## src/rtl/add_issue_ctrl.sv

```systemverilog
// add_issue_ctrl
//   Operand-issue and result-capture stage around a non-stallable,
//   fixed-latency pipelined adder. Operand pairs enter through a valid/ready
//   operand FIFO. An operand pair is issued to the adder only when a result
//   slot is guaranteed, so that every sum has a place when it arrives. Sums
//   are captured into a result FIFO and returned in acceptance order.
//
// Optional feature (macro ADD_ISSUE_TAG_EN):
//   Adds a 4-bit tag (in_tag / out_tag). The tag travels with its operands
//   and its result.
//
// Ports:
//   clk        clock, rising edge
//   rst_n      asynchronous active-low reset
//   in_valid   operand pair valid
//   in_ready   operand FIFO can accept (held low while in reset)
//   in_a/in_b  operands
//   in_tag     (ADD_ISSUE_TAG_EN) tag stored with the operand pair
//   add_a/b    registered operands driven to the adder
//   add_sum    adder sum, valid ADD_LAT edges after add_a/add_b update
//   out_valid  result FIFO non-empty
//   out_ready  consumer accepts the head result
//   out_sum    head of the result FIFO (0 when empty)
//   out_tag    (ADD_ISSUE_TAG_EN) tag of the head result (0 when empty)
//   busy       an operand is buffered, an add is in flight, or a result is held
module add_issue_ctrl #(
  parameter int DATA_W  = 32,
  parameter int ADD_LAT = 3,
  parameter int ODEPTH  = 4,
  parameter int RDEPTH  = 8
) (
  input  logic              clk,
  input  logic              rst_n,
  input  logic              in_valid,
  output logic              in_ready,
  input  logic [DATA_W-1:0] in_a,
  input  logic [DATA_W-1:0] in_b,
`ifdef ADD_ISSUE_TAG_EN
  input  logic [3:0]        in_tag,
  output logic [3:0]        out_tag,
`endif
  output logic [DATA_W-1:0] add_a,
  output logic [DATA_W-1:0] add_b,
  input  logic [DATA_W-1:0] add_sum,
  output logic              out_valid,
  input  logic              out_ready,
  output logic [DATA_W-1:0] out_sum,
  output logic              busy
);

  localparam int OAW = $clog2(ODEPTH);
  localparam int RAW = $clog2(RDEPTH);
  localparam int VS  = ADD_LAT + 1;        // valid-pipe stages
  localparam int IFW = $clog2(VS + 1);     // inflight counter width
  localparam int CW  = RAW + 2;            // credit arithmetic width

  localparam logic [OAW:0]   OP_ONE  = 1;
  localparam logic [RAW:0]   RES_ONE = 1;
  localparam logic [IFW-1:0] IF_ONE  = 1;

  // Operand FIFO
  logic [DATA_W-1:0] op_a_mem [ODEPTH];
  logic [DATA_W-1:0] op_b_mem [ODEPTH];
  logic [OAW:0]      op_wr;
  logic [OAW:0]      op_rd;
  logic              op_empty;
  logic              op_full;
  logic [DATA_W-1:0] op_a_head;
  logic [DATA_W-1:0] op_b_head;

  // Result FIFO
  logic [DATA_W-1:0] res_mem [RDEPTH];
  logic [RAW:0]      res_wr;
  logic [RAW:0]      res_rd;
  logic [RAW:0]      res_count;

  // Issue tracking
  logic [VS-1:0]     vld_p;
  logic [IFW-1:0]    inflight;
  logic [CW-1:0]     credit_used;

  logic push;
  logic issue;
  logic capture;
  logic pop;

  assign op_empty  = (op_wr == op_rd);
  assign op_full   = (op_wr[OAW] != op_rd[OAW]) &&
                     (op_wr[OAW-1:0] == op_rd[OAW-1:0]);
  assign op_a_head = op_a_mem[op_rd[OAW-1:0]];
  assign op_b_head = op_b_mem[op_rd[OAW-1:0]];

  // in_ready looks only at registered fullness: a slot freed by an issue
  // this cycle is not offered until the next cycle.
  assign in_ready  = rst_n && !op_full;
  assign push      = in_valid && in_ready;

  assign res_count = res_wr - res_rd;
  assign out_valid = (res_wr != res_rd);
  assign pop       = out_valid && out_ready;

  // Every in-flight add and every held result owns one result-FIFO slot.
  // Registered counts only, so a pop returns its credit one cycle later.
  assign credit_used = CW'(inflight) + CW'(res_count);
  assign issue       = !op_empty && (credit_used < CW'(RDEPTH));
  assign capture     = vld_p[VS-1];

  assign out_sum = out_valid ? res_mem[res_rd[RAW-1:0]] : '0;
  assign busy    = !op_empty || (inflight != '0) || out_valid;

  // Stage p0: operand storage
  always_ff @(posedge clk) begin
    if (push) begin
      op_a_mem[op_wr[OAW-1:0]] <= in_a;
      op_b_mem[op_wr[OAW-1:0]] <= in_b;
    end
  end

  // Stage p1..pN: issue, adder tracking, capture
  always_ff @(posedge clk or negedge rst_n) begin
    if (!rst_n) begin
      op_wr    <= '0;
      op_rd    <= '0;
      res_wr   <= '0;
      res_rd   <= '0;
      vld_p    <= '0;
      inflight <= '0;
      add_a    <= '0;
      add_b    <= '0;
    end else begin
      if (push) op_wr <= op_wr + OP_ONE;
      if (issue) begin
        op_rd <= op_rd + OP_ONE;
        add_a <= op_a_head;
        add_b <= op_b_head;
      end
      vld_p <= {vld_p[VS-2:0], issue};
      case ({issue, capture})
        2'b10:   inflight <= inflight + IF_ONE;
        2'b01:   inflight <= inflight - IF_ONE;
        default: inflight <= inflight;
      endcase
      if (capture) res_wr <= res_wr + RES_ONE;
      if (pop)     res_rd <= res_rd + RES_ONE;
    end
  end

  // Stage capture: result storage, the credit rule keeps this from overflowing
  always_ff @(posedge clk) begin
    if (capture) res_mem[res_wr[RAW-1:0]] <= add_sum;
  end

`ifdef ADD_ISSUE_TAG_EN
  logic [3:0] op_t_mem  [ODEPTH];
  logic [3:0] tag_p     [VS];
  logic [3:0] res_t_mem [RDEPTH];

  // Tag pipe shifts every cycle in lockstep with vld_p; entries without a
  // valid bit are never captured.
  always_ff @(posedge clk) begin
    if (push) op_t_mem[op_wr[OAW-1:0]] <= in_tag;
    tag_p[0] <= op_t_mem[op_rd[OAW-1:0]];
    for (int i = 1; i < VS; i++) tag_p[i] <= tag_p[i-1];
    if (capture) res_t_mem[res_wr[RAW-1:0]] <= tag_p[VS-1];
  end

  assign out_tag = out_valid ? res_t_mem[res_rd[RAW-1:0]] : '0;
`endif

endmodule

```

## config.mk

```make
export PLATFORM = ihp-sg13g2
export DESIGN_NAME = add_issue_ctrl
export DESIGN_NICKNAME = d
export VERILOG_FILES = /design/src/rtl/add_issue_ctrl.sv
export SDC_FILE = /design/constraint.sdc
export NUM_CORES = 1
export LEC_CHECK = 0
export BUFFER_PORTS_ARGS = -buffer_cell sg13g2_buf_1
export CORE_ASPECT_RATIO = 1.1
export CORE_UTILIZATION = 62
export CTS_BUF_LIST = sg13g2_buf_16
export CTS_CLUSTER_SIZE = 7
export DETAILED_ROUTE_END_ITERATION = 12
export PLACE_DENSITY_LB_ADDON = 0.15
export SLEW_MARGIN = 40
export SYNTH_ARGS = -nofsm -noshare
export SYNTH_HDL_FRONTEND = slang
export SYNTH_SLANG_ARGS = --single-unit
```

## constraint.sdc

```tcl
create_clock -name clk -period 2.54 [get_ports clk]
set_input_delay 0.381 -clock clk [delete_from_list [all_inputs] [get_ports clk]]
set_output_delay 0.381 -clock clk [all_outputs]
set_load 0.1 [all_outputs]
```

==> results.ini, run 1 <==
[yosys]
synth_cell_type_count=33
yosysWarnings=1
synth_seq_area_share=0.609
synth_area_sq_mm=0.0480
yosysTopAreaCell=dfrbpq_1
synth_top_cell_area_share=0.609
ys.flop_type=dfrbpq_1
synthCells=1667
synth.area.top_cells=dfrbpq_1, mux2_1, mux4_1
synth_seq_cells=597
syn_avg_cell_area_sq_um=28.8

[timing]
clock_skew_ns=0.00732
period_share=0.936
slew_viol_final=0
rsz0062_at_grt=false
tightestPinTransition_ns=0.885
setup_viol=0
slew_headroom=0.647
final-hold-violation-count=0
setup_tns_ns=0
fin_crit_ns=2.38
fmax_ghz=0.420
hold_ws_ns=0.191
drv_fanout=1

[layout]
area_delta_synth_final_pct=21.3
antenna_cells=0
postLayoutCoreUtil=0.765
final_cell_mix=dfrbpq_1, mux2_1, tiehi
instances_no_fill=2499
final_nets=2590
drive_above_1_share=0.0716
n_fill_cell=2697
finalInstanceArea_sq_mm=0.0583
final_common_cell=dfrbpq_1

[routing]
drt-total-wl_microns=80100
drtIter0Drc=702
wire_per_inst_microns=32.1
drtPass1Iterations=5
detail_route.drc_violations=0
vias=14910
drtAntennaViolNets=0
vias_per_cell=5.97

[floorplanning]
initial_core_util=0.631
die_area_sq_mm=0.0982
die_y_microns=327
taps=0
die_w_microns=300
core_sq_mm=0.0761
num_io_pins=199
row_count=76

[worst_setup_path]
r2r_cells=10
cp_data_arrival_time_ns=2.00
critPathMaxFanout=8
critPathLaunchType=flop
endpoint_kind=primary output
cp.required_ns=2.16
crit_type=flop to primary output

[clock_tree]
cts_hold_buffers=0
clk_path_buf_depth=3
clock_tree.root_cell=buf_16
htree_levels=4
cts.sinks=597
cts.reportedPaths.clkPinSlew_ns=0.02
numCtsBuffers=103
cts_tree=built
clkLatencyLatePin_ns=0.33

[global_routing]
grt_usage=0.107
grt_pass1_vias=16547
grt_pass1_wl_microns=125000
grt_max_degree=17
antenna_found_initial=0
grt_overflow=0

[run_status]
outcome=finished with violations
violations=max-fanout violations

[power_and_ir_drop]
p_leak_nw=1620
power_density_mw_per_mm2=790
vdd_drop_max_mv=12.5

[placed_design]
io_buffers=198
dpl_cell_area_sq_mm=0.0531
gp_congestion=0.512
place_inst=2385
place.detailed.hpwl_microns=58600

[flow_run]
max-cap-violations=0

[worst_hold_path]
hold_path_depth=0
hp-class=flop to flop

[state kept, by name, indices dropped and copies added, names as in the netlist]
name / flops
res_rd: 4
add_a: 32
op_wr: 3
inflight: 3
vld_p: 4
add_b: 32
res_mem: 256
res_wr: 4
op_b_mem: 128
op_rd: 3
op_a_mem: 128
[cells in the mapped netlist, types with 2 or more instances]
cell type / number
buf_1: 107
mux2_1: 576
buf_4: 16
dfrbpq_1: 597
nand2b_1: 5
nor2_1: 9
mux4_1: 128
nand3_1: 9
a21oi_1: 34
and2_1: 5
buf_2: 21
nor3_1: 11
xor2_1: 9
inv_1: 10
and4_1: 3
nor2b_2: 2
or2_1: 3
buf_16: 3
a22oi_1: 2
nand2_1: 72
a221oi_1: 2
xnor2_1: 15
buf_8: 9
o21ai_1: 10
[metrics by stage]
step | worst slack (ns) | total power [mW]
final | 0.161 | 46.0
after CTS | 0.108 | 46.2
after global placement | 0.542 | 36.3
after detailed placement | 0.485 | 36.7
after floorplan | 0.457 | 34.0
after global routing | 0.00124 | 47.8
[metal layers]
metal	track usage	wire length, microns	vias to the layer above
Metal1	-	-	7840
Metal2	0.276	45600	6924
Metal3	0.161	33400	146
Metal4	0.000558	1070	0
Metal5	0	0	-
[area by class of cell]
type | instances | area [sq um] | share of cell area
Inverter | 11 | 61.7 | 0.00106
Timing Repair Buffer | 363 | 2900 | 0.0498
Tie cell | 512 | 3720 | 0.0638
Multi-Input combinational cell | 902 | 17200 | 0.295
Sequential cell | 597 | 29200 | 0.502
Clock buffer | 114 | 5170 | 0.0887
[cells by family after synthesis]
logic type / count (synthesis) / synth area share
AO/OA/AOI/OAI: 49 / 0.00967
XOR/XNOR: 24 / 0.00725
buffers and inverters: 167 / 0.0335
flip-flops: 597 / 0.609
multiplexers: 704 / 0.319
other: 1 / 0.000151
AND/OR/NAND/NOR: 125 / 0.0214
[critical path: stages (launching register included)]
cell and delay [ns]:
dfrbpq_1 0.28, buf_1 0.30, buf_1 0.41, mux4_1 0.27
nand2_1 0.07, a21oi_1 0.09, buf_2 0.23
[path summary, 6_finish.rpt]
| kind | to | from | slack (ns) |
|---|---|---|---|
| worst max-delay path | out_sum[7] | res_rd[0] | 0.16 |
| worst min-delay path | vld_p[1] | vld_p[0] | 0.19 |
| worst max register to register | add_a[3] | res_wr[1] | 0.46 |
| worst min register to register | vld_p[1] | vld_p[0] | 0.19 |
| max in group asynchronous | add_b[29] | rst_n | 1.32 |
| min in group asynchronous | add_a[17] | rst_n | 0.53 |
[repair_timing]
item                       4_1_cts  5_1_grt
setup endpoints to repair        0        1
resized for setup                0        1
setup buffers                    0        0
[power breakdown]
part	switching, mW	internal [mW]
logic	8.11	7.38
registers	1.72	19.4
clock network	2.92	6.50
(Power assumes the default switching activity.)
==> run 2, diff against run 1 <==
--- a/config.mk
+++ b/config.mk
@@ -12,6 +12,7 @@
 export CTS_CLUSTER_SIZE = 7
 export DETAILED_ROUTE_END_ITERATION = 12
 export PLACE_DENSITY_LB_ADDON = 0.15
+export REMOVE_ABC_BUFFERS = 1
 export SLEW_MARGIN = 40
 export SYNTH_ARGS = -nofsm -noshare
 export SYNTH_HDL_FRONTEND = slang
==> constraint.sdc (replaced) <==
create_clock -name clk -period 3.05 [get_ports clk]
set_input_delay 0.4575 -clock clk [delete_from_list [all_inputs] [get_ports clk]]
set_output_delay 0.4575 -clock clk [all_outputs]
set_load 0.1 [all_outputs]
==> run 2 against run 1 <==
  * The run still ends with max-fanout violations unresolved
  * Largest power group unchanged
  * Wire length grew 0.32%
  * Sequential cell count is the same
  * Core utilization shrank 0.27 points
  * Non-clock buffer count is the same
  * Critical endpoint unchanged
  * Clock power shrank 17%
  * Cell area shrank 0.36%
  * Highest routed layer is now Metal5
  * Global-route usage is essentially flat
  * Die area is the same
  * Combinational power shrank 18%
  * Sequential share of layout area grew 0.18 points
==> results.ini, run 2 (synthesis results as in run 1) <==
[global_routing]
antenna_found_initial=0  ; unchanged
grt_pass1_vias=16837  ; was 16547
grt_usage=0.107  ; about the same
grt_overflow=0  ; unchanged
grt_pass1_wl_microns=125000  ; about the same
grt_max_degree=17  ; unchanged

[clock_tree]
clk_path_buf_depth=3  ; unchanged
cts_resized=0  ; unchanged
clkLatencyLatePin_ns=0.33  ; about the same
cts_hold_buffers=0  ; unchanged
cts.reportedPaths.clkPinSlew_ns=0.02  ; about the same
cts.sinks=597  ; unchanged
htree_levels=4  ; unchanged
cts_setup_buffers=0  ; unchanged
cts_tree=built  ; unchanged
clock_tree.root_cell=buf_16  ; unchanged
numCtsBuffers=103  ; unchanged

[worst_hold_path]
hold_end=vld_p[1]  ; unchanged
holdCritStartpoint=vld_p[0]  ; unchanged
hp-class=flop to flop  ; unchanged
hold_path_depth=0  ; unchanged

[timing]
rsz0062_at_grt=false  ; unchanged
slew_headroom=0.700  ; was 0.647
tightestPinTransition_ns=0.751  ; was 0.885 ns
fmax_ghz=0.384
clock_skew_ns=0.00845  ; was 0.00732 ns
drv_fanout=1  ; unchanged
fin_crit_ns=2.60
final-hold-violation-count=0  ; unchanged
hold_ws_ns=0.191  ; about the same
setup_ws_ns=0.446  ; was 0.161 ns
period_share=0.854
setup_viol=0  ; unchanged
slew_viol_final=0  ; unchanged

[placed_design]
pre_cts_slack_ns=0.793  ; was 0.485 ns
gp_congestion=0.512  ; about the same
io_buffers=198  ; unchanged
place.detailed.hpwl_microns=59200  ; was 58600 microns

[floorplanning]
die_y_microns=327  ; unchanged
num_io_pins=199  ; unchanged
core_sq_mm=0.0761  ; unchanged
initial_core_util=0.631  ; unchanged
taps=0  ; unchanged
row_count=76  ; unchanged
die_w_microns=300  ; unchanged
die_area_sq_mm=0.0982  ; unchanged

[layout]
final_nets=2590  ; unchanged
final_common_cell=dfrbpq_1  ; unchanged
n_fill_cell=2724  ; was 2697
final_cell_mix=dfrbpq_1, mux2_1, tiehi  ; unchanged
largest_reg_flops=256  ; unchanged
antenna_cells=0  ; unchanged
area_delta_synth_final_pct=20.9  ; was 21.3%
drive_above_1_share=0.0528  ; was 0.0716

[worst_setup_path]
worst-path-buf-inv=5  ; was 3
regToRegStartpoint=res_wr[1]  ; unchanged
cp_data_arrival_time_ns=2.15  ; was 2.00 ns
crit_family=buffers and inverters  ; unchanged
critPathLaunchType=flop  ; unchanged
endpoint_kind=primary output  ; unchanged
r2r_slack_ns=0.81  ; was 0.46 ns
reg2reg_to=add_a[26]  ; was add_a[3]
crit_chain=buf_1, buf_2, buf_1, buf_1, mux4_1, nand2_1, a21oi_1, buf_1  ; was buf_1, buf_1, mux4_1, nand2_1, a21oi_1, buf_2
crit_type=flop to primary output  ; unchanged
crit_path_frequent_cell=buf_1  ; unchanged
critPathMaxFanout=8  ; unchanged
crit_start=res_rd[1]  ; was res_rd[0]
r2r_cells=10  ; unchanged
slowest_stage=buf_1  ; unchanged
max_stage_delay_ns=0.37  ; was 0.41 ns
cp.required_ns=2.59  ; was 2.16 ns
cp.depth=8  ; was 6

[power_and_ir_drop]
power_density_mw_per_mm2=657  ; was 790 mW/mm^2
p_leak_nw=1610  ; was 1620 nW
vdd_drop_max_mv=13.9  ; was 12.5 mV

[routing]
detail_route.drc_violations=0  ; unchanged
wire_per_inst_microns=32.2  ; was 32.1 microns
drtPass1Iterations=4  ; was 5
vias=15020  ; was 14910
drtIter0Drc=586  ; was 702
route.metal3.wl_microns=34400  ; was 33400 microns
wl_metal4_microns=1150  ; was 1070 microns
wl_metal2_microns=44800  ; was 45600 microns
vias_per_cell=6.01  ; was 5.97
drt-total-wl_microns=80400  ; was 80100 microns
drtAntennaViolNets=0  ; unchanged

[run_status]
outcome=finished with violations  ; unchanged
violations=max-fanout violations  ; unchanged

[flow_run]
max-cap-violations=0  ; unchanged

[run 2: cell type report]
class,instances,area (sq um),share of cell area
clock buffers,114,5170,0.0891
inverters,11,61.7,0.00106
multi-input cells,902,17200,0.296
tie cells,512,3720,0.0640
flip-flops and latches,597,29200,0.504
repair buffers,363,2690,0.0464
[run 2: report_power, final]
part | internal [mW] | switching [mW] | total (mW)
combinational | 5.88 | 6.79 | 12.7
sequential | 16.1 | 1.44 | 17.6
clock | 5.41 | 2.45 | 7.86
total | 27.4 | 10.7 | 38.1
[run 2: through the flow]
stage,setup TNS (ns),utilization,cells,total power [mW],instance area (sq um)
global placement,0,0.695,2385,30.0,52900
CTS,0,0.763,2499,38.3,58100
finish,0,0.763,2499,38.1,58100
floorplan,-868.12,-,2022,28.4,50200
detailed placement,0,0.695,2385,30.3,52900
global route,0,0.763,2499,39.5,58100
[run 2: per-layer routing]
| layer | track usage | part of all wire |
|---|---|---|
| Metal2 | 0.268 | 0.56 |
| Metal5 | 0 | 0.00016 |
| Metal3 | 0.166 | 0.43 |
| Metal4 | 0.00146 | 0.014 |
[run 2: worst max path at each step]
stage	end	slack, ns
global placement	out_sum[28]	0.83
finish	out_sum[7]	0.45
floorplan	op_a_mem[0][0]	-3.44
CTS	out_sum[7]	0.40
detailed placement	out_sum[7]	0.79
global route	out_sum[7]	0.24
